[config.mk]
export PLATFORM = asap7
export DESIGN_NAME = dmem_seq_ctrl
export DESIGN_NICKNAME = d
export VERILOG_FILES = /design/src/rtl/noobs_mem_defs.sv /design/src/rtl/dmem_port_mux.sv /design/src/rtl/dmem_seq_ctrl.sv
export SDC_FILE = /design/constraint.sdc
export NUM_CORES = 1
export LEC_CHECK = 0
export ABC_AREA = 1
export BUFFER_PORTS_ARGS = -buffer_cell BUFx3_ASAP7_75t_R
export CAP_MARGIN = 25
export CORE_MARGIN = 1.5
export CORE_UTILIZATION = 50
export CORNER = WC
export DETAILED_ROUTE_END_ITERATION = 8
export PLACE_DENSITY = 0.77
export RECOVER_POWER = 100
export SETUP_SLACK_MARGIN = 30.0
export SYNTH_ARGS = -nofsm -noshare
export SYNTH_HDL_FRONTEND = slang
export SYNTH_SLANG_ARGS = --single-unit
[constraint.sdc]
# times in ps, capacitances in fF
create_clock -name clk -period 400 [get_ports clk]
set_clock_uncertainty 15 [all_clocks]
set_input_delay 40 -clock clk [delete_from_list [all_inputs] [get_ports clk]]
set_output_delay 40 -clock clk [all_outputs]
set_load 10 [all_outputs]
[src/rtl/noobs_mem_defs.sv]
// Shared definitions for the data-memory sequencing controller: default
// address window, FSM/mux encodings and the memory request bundle.
package noobs_mem_defs;
  localparam int ADDR_W = 12;
  localparam int DATA_W = 8;
  localparam int CNT_W  = 16;

  localparam logic [ADDR_W-1:0] DEF_BASE_ADDR = 12'd8;
  localparam logic [ADDR_W-1:0] DEF_MAX_ADDR  = 12'd2048;

  typedef enum logic [2:0] {LOAD, COOL, RUN, DRAIN, DUMP, DONE} state_e;
  typedef enum logic [1:0] {SEL_IDLE, SEL_LD, SEL_CPU, SEL_DUMP} sel_e;

  typedef struct packed {
    logic [ADDR_W-1:0] addr;
    logic [DATA_W-1:0] wr_data;
    logic              rd;
    logic              wr;
    logic              en;
  } mem_req_t;

  // Unknown read bits from never-written locations are reported as 0.
  function automatic logic [DATA_W-1:0] x_to_zero(input logic [DATA_W-1:0] d);
    logic [DATA_W-1:0] r;
    for (int i = 0; i < DATA_W; i++) r[i] = (d[i] === 1'b1);
    return r;
  endfunction
endpackage

[src/rtl/dmem_port_mux.sv]
// Selects which requester (loader, CPU, dump engine or nobody) drives the
// data memory port.
module dmem_port_mux
  import noobs_mem_defs::*;
(
  input  sel_e     sel_i,
  input  mem_req_t ld_req_i,
  input  mem_req_t cpu_req_i,
  input  mem_req_t dump_req_i,
  output mem_req_t m_req_o
);
  always_comb begin
    m_req_o = '0;
    case (sel_i)
      SEL_LD:   m_req_o = ld_req_i;
      SEL_CPU:  m_req_o = cpu_req_i;
      SEL_DUMP: m_req_o = dump_req_i;
      default:  m_req_o = '0;
    endcase
  end
endmodule

[src/rtl/dmem_seq_ctrl.sv]
// Sequences program load, CPU cool-down, run, drain and a full memory dump
// over a single shared data memory port.
module dmem_seq_ctrl
  import noobs_mem_defs::*;
#(
  parameter logic [ADDR_W-1:0] BASE_ADDR    = DEF_BASE_ADDR,
  parameter logic [ADDR_W-1:0] MAX_ADDR     = DEF_MAX_ADDR,
  parameter int                COOL_CYCLES  = 32,
  parameter int                DRAIN_CYCLES = 10
) (
  input  logic              clk,
  input  logic              reset,
  input  logic              ld_valid,
  input  logic [DATA_W-1:0] ld_data,
  input  logic              ld_last,
  output logic              ld_ready,
  input  logic              cpu_halted,
  input  logic [ADDR_W-1:0] cpu_m_addr,
  input  logic [DATA_W-1:0] cpu_m_wr_data,
  input  logic              cpu_m_rd,
  input  logic              cpu_m_wr,
  input  logic              cpu_m_en,
  output logic [ADDR_W-1:0] m_addr,
  output logic [DATA_W-1:0] m_wr_data,
  output logic              m_rd,
  output logic              m_wr,
  output logic              m_en,
  input  logic [DATA_W-1:0] m_rd_data,
  output logic              cpu_reset_,
  output logic              dump_valid,
  output logic [ADDR_W-1:0] dump_addr,
  output logic [DATA_W-1:0] dump_data,
  output logic              done
);
  state_e            state_q, state_d;
  logic [ADDR_W-1:0] n_q, n_d;
  logic [CNT_W-1:0]  cnt_q, cnt_d;
  logic              last_q, last_d;
  logic              rd_vld_q;
  logic [ADDR_W-1:0] rd_addr_q;
  logic              rd_issue;
  sel_e              sel;
  logic [ADDR_W-1:0] cur_addr;
  mem_req_t          ld_req, cpu_req, dump_req, m_req;

  assign cur_addr = BASE_ADDR + n_q;

  always_comb begin
    state_d    = state_q;
    n_d        = n_q;
    cnt_d      = cnt_q;
    last_d     = last_q;
    sel        = SEL_IDLE;
    ld_ready   = 1'b0;
    cpu_reset_ = 1'b0;
    rd_issue   = 1'b0;
    case (state_q)
      LOAD: begin
        ld_ready = 1'b1;
        sel      = SEL_LD;
        if (ld_valid) begin
          // Compare before increment so MAX_ADDR never wraps the counter.
          if (ld_last || cur_addr == MAX_ADDR) begin
            state_d = COOL;
            n_d     = '0;
            cnt_d   = '0;
          end else begin
            n_d = n_q + 1'b1;
          end
        end
      end
      COOL: begin
        if (cnt_q == CNT_W'(COOL_CYCLES - 1)) begin
          state_d = RUN;
          cnt_d   = '0;
        end else begin
          cnt_d = cnt_q + 1'b1;
        end
      end
      RUN: begin
        cpu_reset_ = 1'b1;
        sel        = SEL_CPU;
        if (cpu_halted) begin
          state_d = DRAIN;
          cnt_d   = '0;
        end
      end
      DRAIN: begin
        cpu_reset_ = 1'b1;
        sel        = SEL_CPU;
        if (cnt_q == CNT_W'(DRAIN_CYCLES - 1)) begin
          state_d = DUMP;
          cnt_d   = '0;
          n_d     = '0;
          last_d  = 1'b0;
        end else begin
          cnt_d = cnt_q + 1'b1;
        end
      end
      DUMP: begin
        if (!last_q) begin
          sel      = SEL_DUMP;
          rd_issue = 1'b1;
          if (cur_addr == MAX_ADDR) last_d = 1'b1;
          else                      n_d    = n_q + 1'b1;
        end
        // Leave only after the final beat has been presented.
        if (rd_vld_q && rd_addr_q == MAX_ADDR) state_d = DONE;
      end
      default: ;
    endcase
  end

  always_ff @(posedge clk or posedge reset) begin
    if (reset) begin
      state_q   <= LOAD;
      n_q       <= '0;
      cnt_q     <= '0;
      last_q    <= 1'b0;
      rd_vld_q  <= 1'b0;
      rd_addr_q <= '0;
    end else begin
      state_q  <= state_d;
      n_q      <= n_d;
      cnt_q    <= cnt_d;
      last_q   <= last_d;
      rd_vld_q <= rd_issue;
      if (rd_issue) rd_addr_q <= cur_addr;
    end
  end

  assign ld_req   = '{addr: cur_addr, wr_data: ld_data, rd: 1'b0, wr: ld_valid, en: ld_valid};
  assign cpu_req  = '{addr: cpu_m_addr, wr_data: cpu_m_wr_data, rd: cpu_m_rd, wr: cpu_m_wr, en: cpu_m_en};
  assign dump_req = '{addr: cur_addr, wr_data: '0, rd: 1'b1, wr: 1'b0, en: 1'b1};

  dmem_port_mux u_mux (
    .sel_i      (sel),
    .ld_req_i   (ld_req),
    .cpu_req_i  (cpu_req),
    .dump_req_i (dump_req),
    .m_req_o    (m_req)
  );

  assign m_addr     = m_req.addr;
  assign m_wr_data  = m_req.wr_data;
  assign m_rd       = m_req.rd;
  assign m_wr       = m_req.wr;
  assign m_en       = m_req.en;
  assign dump_valid = rd_vld_q;
  assign dump_addr  = rd_addr_q;
  assign dump_data  = rd_vld_q ? x_to_zero(m_rd_data) : '0;
  assign done       = (state_q == DONE);
endmodule

# Word level (Yosys, flattened, before mapping)
# Index checks and enable logic that the tools add are counted.
# totals
in_bits	44
reg_bits	45
elab_cells	80
output_inout_bits	47
# op_classes
addsub	3
n_eq_ne	28
muxes	31
reduce_logical	12
# op_table
operator	n
$mux 16	5
$pmux 23 s3	1
$pmux 16 s4	1
$mux 12	5
$pmux 12 s3	1
$eq 12x12->1 const B	2
$mux 3	6
$add 16x1->16 const B	1
$eq 16x4->1 const B	1
$eq 16x5->1 const B	1
$ne 2x2->1 const B	8
$pmux 3 s5	1
$add 12x1->12 const B	1
$add 4x12->12 const A	1
$eqx 1x1->1 const B	8
$mux 8	1
$mux 1	7
$reduce_and 7->1	1
$eq 3x2->1 const B	2
$eq 3x3->1 const B	2
$pmux 2 s3	1
$reduce_and 5->1	1
$reduce_bool 5->1	1
$eq 2x2->1 const B	2
13 further kinds	13

# Longest topological paths before layout
# Gate-level depths: netlist of run 1.
# depth
depth_word	6
depth_mapped	11
ltp_nobuf	9

# By module
# Synthesis of run 1 repeated with hierarchy kept, for this count alone.
# unflattened
hier_cells	460
hier_area_um2	65.391
# by_module_without_submodules
mod	area_each_um2	instances	seq_area_each_um2	cells_per_inst
dmem_seq_ctrl	46.671	1	17.059	352
dmem_port_mux	18.721	1	0.000	108

# Worst setup path before layout of run 1
# No wires, ideal clock.
# synth_path
path_type	flip-flop to output port
startpoint	reg state_q[0]
endpoint	out m_rd
t_arrival_ps	428.5
path_buffers	3
required_time_ps	345.0
slack_ps	-83.5
path_stages_with_launch	7
cell_sequence	DFFASRHQNx1 > AND2x2 > BUFx2 > AND3x1 > BUFx2 > BUFx2 > AO21x1
# synth_between
elab_chain_cells	5
elab_cells_between_ends	10
cone_classes	eq/ne (6); mux (2); reduce/logical (2)
# synth_lines
item	line	text
start, declared	dmem_seq_ctrl.sv:35	state_e state_q, state_d;
start signal, assigned	dmem_seq_ctrl.sv:123	state_q <= state_d;
$eq 3x2->1	dmem_seq_ctrl.sv:57	case (state_q)
$reduce_or 2->1 (no source line)	--	
$pmux 2 s3 (*)	dmem_seq_ctrl.sv:57	
$eq 2x2->1 / $eq 2x1->1 (equally long branches)	dmem_port_mux.sv:14	case (sel_i)
$pmux 23 s3 (*)	dmem_port_mux.sv:14	
end, declared	dmem_seq_ctrl.sv:25	output logic m_rd,
# Mark *: on every way between the ends. The rest lies on a longest branch, timed or not.

# Worst setup path in the final report of run 1
# layout_path
startpoint	reg n_q[7]
endpoint	out m_addr[9]
# layout_between
elab_chain_cells	2
# layout_lines
item	line	text
start, declared	dmem_seq_ctrl.sv:36	logic [ADDR_W-1:0] n_q, n_d;
start signal, assigned	dmem_seq_ctrl.sv:124	n_q <= n_d;
$add 4x12->12	dmem_seq_ctrl.sv:46	assign cur_addr = BASE_ADDR + n_q;
$pmux 23 s3	dmem_port_mux.sv:14	
end, declared	dmem_seq_ctrl.sv:23	output logic [ADDR_W-1:0] m_addr,
# No other way between the ends.

==> flow_summary.ini, run 1 <==
[sta]
rsz0062_at_grt = true
fin_tns_setup_ps = -6017
fmax_mhz = 1920
fin_crit_sh_pct = 130
max_slew.worst_pin.slew_ps = 320
hold_viol_final = 0
slew_headroom_pct = -0.0827
period_needed_ps = 522
worst_slack_ps = -122
finalSetupViolations = 70
slew_viol_final = 9

[drt]
postRouteWirelength_mm = 1.60
drt_iter0_drc = 84
vias_per_cell = 6.46
firstDrtPassIters = 4
num_vias = 4713
antenna_left = 0
drc = 0
wl_per_cell_um = 2.19

[run_status]
violations = slew limit, setup timing
status = finished with violations

[pwr]
ir_worst_vdd_mv = 1.60
pwr-share-comb_pct = 15.7
p_leak_nw = 1440
power_report.internal_total_w = 0.000112
swShare_pct = 29.8
power_density_mw_per_mm2 = 2040
p_seq_share_pct = 45.6
p_total_w = 0.000162
power_frac_clock_pct = 38.7
switchingPower_w = 0.0000484

[layout]
final_common_cell = BUFx2
drive_gt1_share_pct = 50.3
fin_util_pct = 78.6
stdcell_area_um2 = 79.7
mostFrequentLayoutCells = 99 x BUFx2, 62 x BUFx3, 50 x INVx1, 49 x NAND2x1
fill_cells = 392
fin_nets = 699
diodes = 0
area_growth_pct = 53.8

[placed_design]
portBuffers = 90
placed_area_um2 = 68.8
gp_congestion = 0.546
post-place-ws_ps = -40.7
hpwl_um = 956

[floorplan]
die_x_um = 13.2
row_count = 37
pin_count = 91
die_h_um = 13.2
floorplan.initialDensity_pct = 51.1
die_area_um2 = 174
fp.coreArea_um2 = 101

[critical_path]
reg2reg_slack_ps = -107
r2r_cells = 11
start_kind = flip-flop
crit_required_ps = 345
worst-path-max-fanout = 2
critPathKind = reg2out
timing.rr.start = n_q[4]
cp.arrival_ps = 467
setup.worst_path.end_class = output pin
worstReg2RegEnd = n_q[4]

[synthesis]
ys_seq_elements = 45
avgSynthCellArea_um2 = 0.124
async_flop_share_pct = 100
yosysSeqAreaShare_pct = 32.9
synth_ff_type = DFFASRHQNx1
mappedNetlistArea_um2 = 51.8
synth_cell_types = 31
syn_inst = 419
yosysWarnings = 1

[clock_tree]
ctsLongestPathBuffers = 2
cts-root-buf = BUFx2
clock_latency_ps = 88
clock-sinks = 45
clk_pin_slew_ps = 68
cts_buffers = 5
htreeDepth = 2
tritoncts = built

[worst_hold_path]
min-delay-start = ld_last
min_path_type = in2reg
holdPathEnd = state_q[1]
min_path_cells = 5

[global_route]
grt_use_total_pct = 9.63
grt_pass1_vias = 4275
grt_pass1_wl_mm = 2.22
grt_max_degree = 46
grt_overflow = 0

[flow_run]
drv_cap = 0
-- routing by layer --
metal	up-vias	part of all wire, %	wire (um)	global-route usage (%)
M3	407	52	830	20.3
M4	34	11	179	2.06
M1	1762	-	-	-
M5	0	1.6	25	1.86
M7	-	0	0	0
M2	2510	35	561	22.3
M6	0	0	0	0
-- synth_stat cells (2+ instances only) --
| master | count | area share (%) |
|---|---|---|
| INVx1 | 56 | 4.7 |
| NAND2x1 | 53 | 8.9 |
| OAI21x1 | 46 | 10 |
| DFFASRHQNx1 | 45 | 33 |
| NOR2x1 | 33 | 5.6 |
| AND2x2 | 28 | 4.7 |
| BUFx2 | 27 | 3.8 |
| AO21x1 | 22 | 3.7 |
| AO32x1 | 19 | 4.3 |
| XOR2x2 | 17 | 5.3 |
| AND3x1 | 11 | 1.9 |
| OR3x1 | 9 | 1.5 |
| NAND3x1 | 8 | 2.5 |
| BUFx3 | 6 | 1.0 |
| AND4x1 | 5 | 0.98 |
| AOI21x1 | 5 | 1.1 |
| INVx2 | 5 | 0.56 |
| BUFx6f | 4 | 1.1 |
| NOR2x2 | 4 | 1.1 |
| OA21x2 | 4 | 0.79 |
| NAND2x2 | 2 | 0.56 |
-- power by group through the flow --
stage / sequential (W) / clock, W / combinational [W]
finish: 0.0000740 / 0.0000627 / 0.0000255
global route: 0.0000740 / 0.0000661 / 0.0000264
CTS: 0.0000739 / 0.0000628 / 0.0000240
detailed placement: 0.0000765 / 0 / 0.0000199
global placement: 0.0000765 / 0 / 0.0000198
floorplan: 0.0000766 / 0 / 0.00000988
-- final cells by class --
type                       count  area [um^2]  area share (%)
sequential                    45         17.1            21.4
timing repair buffer         221         23.5            29.5
multi-input combinational    274         31.1            39.0
tap                           74         2.16            2.71
timing repair inverter         1       0.0583          0.0732
inverter                      62         3.00            3.77
clock buffer                   7        0.744           0.933
tie                           45         1.97            2.47
clock inverter                 1        0.102           0.128
-- what timing repair did --
action / 4_1_cts / 5_1_grt
setup buffers: 19 / 11
gates cloned: 9 / 2
resized for setup: 147 / 40
hold buffers: 1 / 0
pin swaps: 27 / 45
hold endpoints to repair: 20 / 0
endpoints found under the setup margin: 79 / 80
-- flip-flops by register name (all words and copies together), names as in the netlist --
| register | cells |
|---|---|
| dump_valid | 1 |
| cnt_q | 16 |
| last_q | 1 |
| state_q | 3 |
| n_q | 12 |
| dump_addr | 12 |
-- how the worst max path moves through the flow --
stage             start          to  slack [ps]  cells past startpoint
3_3_place_gp   cnt_q[0]  state_q[0]         -32                      8
5_1_grt          n_q[6]   m_addr[9]        -143                      8
4_1_cts          n_q[7]   m_addr[9]        -124                      8
3_5_place_dp   cnt_q[0]    cnt_q[9]         -41                      9
2_1_floorplan  cnt_q[0]      n_q[0]         -56                      9
6_report         n_q[7]   m_addr[9]        -122                      8
-- logic make-up after synthesis --
logic type / Yosys count / synth area share [%]
compound gates: 98 / 20.8
xor+xnor: 17 / 5.26
buf+inv: 101 / 12.2
flops: 45 / 32.9
other cells: 1 / 0.0844
simple gates: 157 / 28.8
-- critical path, cell delays in order (launching register included) --
cell and delay (ps):
DFFASRHQNx1 112, NOR2x1 30, BUFx3 33, AND3x4 42
NAND2x2 13, XOR2x2 51, INVx2 13, AO32x1 48
BUFx6f 37
-- stage by stage --
stage               cells  hold slack, ps
CTS                   717            12.6
floorplan             463            72.0
global route          730            7.66
detailed placement    680            79.3
finish                730            11.7
global placement      680            78.5
(Power assumes the default switching activity.)
==> inputs of run 2 (changes only) <==
--- a/config.mk
+++ b/config.mk
@@ -12,7 +12,7 @@
 export CORE_UTILIZATION = 50
 export CORNER = WC
 export DETAILED_ROUTE_END_ITERATION = 8
-export PLACE_DENSITY = 0.77
+export PLACE_DENSITY = 0.78
 export RECOVER_POWER = 100
 export SETUP_SLACK_MARGIN = 30.0
 export SYNTH_ARGS = -nofsm -noshare
==> run 2 against run 1 <==
Final area decreased by 3.8%. Critical path depth is the same. Largest power group unchanged. Maximum frequency grew 0.35%. The run still ends with slew limit, setup timing unresolved. Non-clock buffer count is 12 lower. Critical path type unchanged.
==> flow_summary.ini, run 2 (synthesized netlist as in run 1, its figures left out) <==
[run_status]
status = finished with violations
violations = slew limit, setup timing

[flow_run]
drv_cap = 0

[global_route]
use_m3_pct = 18.8
grt.m2_usage_pct = 21.1
grt_overflow = 0
grt_max_degree = 25
grt_pass1_wl_mm = 2.11
grt_use_m4_pct = 1.88
grt_pass1_vias = 4173
grt_most_used_layer = M2
grt_use_total_pct = 9.09

[sta]
finalSetupViolations = 66
rsz0062_at_grt = true
slew_viol_final = 25
worst_slack_ps = -120
fmax_mhz = 1920
max_slew.worst_pin.slew_ps = 329
hold_ws_ps = 15.7
fin_crit_sh_pct = 130
hold_viol_final = 0
slew_headroom_pct = -2.76
period_needed_ps = 520

[floorplan]
pin_count = 91
row_count = 37
floorplan.initialDensity_pct = 51.1
die_h_um = 13.2
fp.coreArea_um2 = 101
die_x_um = 13.2
die_area_um2 = 174

[pwr]
ir_worst_vdd_mv = 1.26
switchingPower_w = 0.0000465
swShare_pct = 29.0
pwr-share-comb_pct = 15.6
power_report.internal_total_w = 0.000112
power_frac_clock_pct = 38.1
p_seq_share_pct = 46.2
p_leak_nw = 1340
power_density_mw_per_mm2 = 2090

[drt]
antenna_left = 0
postRouteWirelength_mm = 1.40
drt_iter0_drc = 65
vias_per_cell = 6.31
num_vias = 4515
wl_per_cell_um = 1.96
firstDrtPassIters = 4
drc = 0

[clock_tree]
ctsLongestPathBuffers = 2
htreeDepth = 2
cts_buffers = 5
clock_latency_ps = 87
clk_pin_slew_ps = 66
cts-root-buf = BUFx2
clock-sinks = 45
tritoncts = built

[layout]
mostFrequentLayoutCells = 94 x BUFx2, 61 x BUFx3, 50 x INVx1, 49 x NAND2x1, 46 x OAI21x1
fin_util_pct = 75.6
drive_gt1_share_pct = 48.1
fill_cells = 439
diodes = 0
multi_input_area_um2 = 30.1
instances_no_fill = 716
final_common_cell = BUFx2
area_growth_pct = 47.9
largest_reg_flops = 16
register_area_um2 = 17.1
fin_nets = 685
top_register = cnt_q

[critical_path]
endpoint = m_addr[9]
setup.worst_path.end_class = output pin
critPathKind = reg2out
crit_start = n_q[6]
crit_required_ps = 345
worst-path-max-fanout = 3
timing.rr.start = n_q[4]
cp.arrival_ps = 465
reg2reg_slack_ps = -91
r2r_cells = 10
start_kind = flip-flop
worstReg2RegEnd = n_q[10]

[placed_design]
hpwl_um = 948
dp.cells = 676
gp_congestion = 0.579
portBuffers = 90
post-place-ws_ps = -44.3

[worst_hold_path]
min_path_type = in2reg
-- run 2: worst min path at each step --
stage              from         end  slack [ps]  cells past startpoint
2_1_floorplan  cnt_q[2]    cnt_q[2]          72                      1
3_3_place_gp      reset   cnt_q[12]          74                      2
3_5_place_dp      reset   cnt_q[12]          74                      2
4_1_cts         ld_last  state_q[2]          17                      5
5_1_grt         ld_last  state_q[1]          11                      5
6_report        ld_last  state_q[1]          16                      5
-- run 2: worst max-delay path: stages, from the launching register on --
cell and delay (ps):
DFFASRHQNx1 111, NOR2x1 30, BUFx3 31, AND3x4 42, NAND2x2 13, XOR2x2 50, INVx2 12, AO32x1 48
BUFx6f 37
-- run 2: metrics by stage --
stage,TNS [ps],total power (W),area [um^2]
finish,-4925,0.000160,76.6
global route,-5943,0.000165,76.6
CTS,-4431,0.000161,75.3
detailed placement,-1307,0.0000965,68.6
global placement,-1057,0.0000963,68.6
floorplan,-1435,0.0000865,56.4
-- run 2: layout make-up --
cell class / instances / area share [%]
clock buffer: 7 / 0.970
clock inverter: 1 / 0.133
multi-input combinational: 272 / 39.3
tie: 45 / 2.57
timing repair buffer: 209 / 28.0
sequential: 45 / 22.3
inverter: 62 / 3.90
timing repair inverter: 1 / 0.0761
tap: 74 / 2.82
-- run 2: metal layers --
layer  routed length, um  vias up
M7                     0        -
M3                   717      289
M6                     0        0
M5                    46        0
M4                   129       45
M1                     -     1731
M2                   508     2450
-- run 2: what timing repair did --
| item | 4_1_cts | 5_1_grt |
|---|---|---|
| endpoints found under the setup margin | 75 | 79 |
| pin swaps | 33 | 48 |
| setup buffers | 15 | 11 |
| hold endpoints to repair | 23 | 0 |
| gates resized for setup | 116 | 33 |
| hold buffers | 2 | 0 |
| gates cloned | 4 | 1 |
-- run 2: power groups by stage --
stage	sequential [W]	clock [W]	combinational, W
3_5_place_dp	0.0000764	0	0.0000200
2_1_floorplan	0.0000766	0	0.00000988
3_3_place_gp	0.0000764	0	0.0000199
6_report	0.0000740	0.0000610	0.0000250
4_1_cts	0.0000739	0.0000625	0.0000250
5_1_grt	0.0000740	0.0000655	0.0000259
==> inputs of run 3 (changes only) <==
--- a/config.mk
+++ b/config.mk
@@ -9,10 +9,11 @@
 export BUFFER_PORTS_ARGS = -buffer_cell BUFx3_ASAP7_75t_R
 export CAP_MARGIN = 25
 export CORE_MARGIN = 1.5
-export CORE_UTILIZATION = 50
+export CORE_UTILIZATION = 51
 export CORNER = WC
+export CTS_BUF_LIST = BUFx8_ASAP7_75t_R
 export DETAILED_ROUTE_END_ITERATION = 8
-export PLACE_DENSITY = 0.78
+export PLACE_DENSITY = 0.8
 export RECOVER_POWER = 100
 export SETUP_SLACK_MARGIN = 30.0
 export SYNTH_ARGS = -nofsm -noshare
==> run 3 against run 2 <==
The flow finishes with violations (setup timing). Maximum frequency increased by 4.6%. Sequential share of layout area decreased by 0.11 points. Cell count increased by 0.84%. Critical path type unchanged. Largest power group is now clock.
==> flow_summary.ini, run 3 (synthesized netlist as in run 1, its figures left out) <==
[pwr]
p_seq_share_pct = 42.7
power_density_mw_per_mm2 = 2260
power_frac_clock_pct = 45.5
swShare_pct = 27.9
ir_worst_vdd_mv = 1.45
p_leak_nw = 1350
pwr-share-comb_pct = 11.8
switchingPower_w = 0.0000486
power_report.internal_total_w = 0.000124

[floorplan]
floorplan.initialDensity_pct = 53.1
pin_count = 91
row_count = 36
fp.coreArea_um2 = 97.6
die_h_um = 13.1
die_area_um2 = 171
die_x_um = 13.1

[flow_run]
drv_cap = 0

[sta]
finalSetupViolations = 64
slew_viol_final = 0
hold_ws_ps = 39.5
fin_crit_sh_pct = 124
hold_viol_final = 0
slew_headroom_pct = 14.9
rsz0062_at_grt = true
worst_slack_ps = -96.8
fmax_mhz = 2010
max_slew.worst_pin.slew_ps = 272
period_needed_ps = 497

[critical_path]
endpoint = m_addr[9]
worstReg2RegEnd = n_q[9]
critPathKind = reg2out
critical_path.max_stage_delay_ps = 100
path_cells = NOR2x1 -> BUFx3 -> AND3x4 -> NAND2x2 -> XOR2x2 -> INVx2 -> AO32x1 -> BUFx6f
cp.arrival_ps = 442
timing.rr.start = n_q[4]
setup.worst_path.end_class = output pin
r2r_cells = 9
path_buf_inv = 3
start_kind = flip-flop
worst-path-max-fanout = 3
crit_required_ps = 345
crit_cells = 8
reg2reg_slack_ps = -73
slowest_stage = DFFASRHQNx1
crit_start = n_q[6]
crit_family = flip-flops

[global_route]
grt_overflow = 0
grt_use_total_pct = 10.0
grt_max_degree = 20
grt_pass1_vias = 4302
grt_pass1_wl_mm = 2.20

[layout]
final_common_cell = BUFx2
register_area_um2 = 17.1
fill_cells = 349
fin_nets = 693
diodes = 0
largest_reg_flops = 16
multi_input_area_um2 = 30.5
mostFrequentLayoutCells = 101 x BUFx2, 58 x BUFx3, 51 x BUFx6f, 48 x INVx1, 46 x OAI21x1
drive_gt1_share_pct = 50.5
fin_util_pct = 78.9
stdcell_area_um2 = 77.0
top_register = cnt_q
area_growth_pct = 48.7

[clock_tree]
clock-sinks = 45
clock_latency_ps = 70
htreeDepth = 2
tritoncts = built
cts_buffers = 5
clk_pin_slew_ps = 27
ctsLongestPathBuffers = 2
cts-root-buf = BUFx8

[drt]
vias_per_cell = 6.56
firstDrtPassIters = 3
wl_per_cell_um = 2.14
num_vias = 4739
postRouteWirelength_mm = 1.55
drt_iter0_drc = 74
antenna_left = 0
drc = 0

[placed_design]
placed_area_um2 = 68.3
portBuffers = 90
post-place-ws_ps = -44.5
gp_congestion = 0.570
hpwl_um = 986

[run_status]
status = finished with violations
violations = setup timing

[worst_hold_path]
min_path_type = in2reg
min-delay-start = ld_last
==> run 3: final cells by class <==
class	count	area share (%)
Tap cell	72	2.73
Clock buffer	6	1.36
Clock inverter	2	0.208
Timing Repair inverter	1	0.114
Multi-Input combinational cell	273	39.5
Tie cell	45	2.55
Sequential cell	45	22.1
Inverter	62	3.97
Timing Repair Buffer	216	27.4
==> run 3: how the worst min path moves through the flow <==
stage	end	slack (ps)	cells past startpoint
after floorplan	cnt_q[2]	72	1
after global placement	n_q[11]	65	2
after detailed placement	n_q[11]	65	2
after CTS	n_q[6]	11	3
after global routing	state_q[0]	47	5
final	state_q[0]	39	5
==> run 3: per-stage QoR <==
stage,power [W],TNS (ps),cells
after global routing,0.000178,-4015,722
after CTS,0.000174,-2738,711
after floorplan,0.0000865,-1435,463
after detailed placement,0.0000966,-1452,674
final,0.000174,-3291,722
after global placement,0.0000964,-1150,674
==> run 3: power groups by stage <==
stage	sequential (W)	clock (W)	combinational, W
2_1_floorplan	0.0000766	0	0.00000988
3_3_place_gp	0.0000764	0	0.0000200
3_5_place_dp	0.0000764	0	0.0000202
4_1_cts	0.0000746	0.0000790	0.0000205
5_1_grt	0.0000745	0.0000822	0.0000214
6_report	0.0000745	0.0000794	0.0000205
==> run 3: worst reg2reg max path, stage by stage, from the launching register on <==
cell	delay, ps
DFFASRHQNx1	110
NOR2x2	34
NAND2x2	25
NOR2x2	28
BUFx3	32
AND4x2	64
OA21x2	55
BUFx6f	41
OAI21x1	24
OAI21x1	17
==> run 3: repair_timing <==
item	CTS	global route
hold endpoints to repair	17	0
setup buffers	21	12
setup endpoints to repair	70	69
gates cloned	7	0
hold buffers	1	0
pin swaps	49	32
gates resized for setup	117	36
==> run 3: routing by layer <==
metal	track usage (%)	routed length (um)	share of wire, %	vias up
M1	-	-	-	1749
M2	22.4	515	33	2539
M3	21.0	792	51	405
M4	2.70	198	13	46
M5	2.29	40	2.6	0
M6	0	0	0	0
M7	0	0	0	-
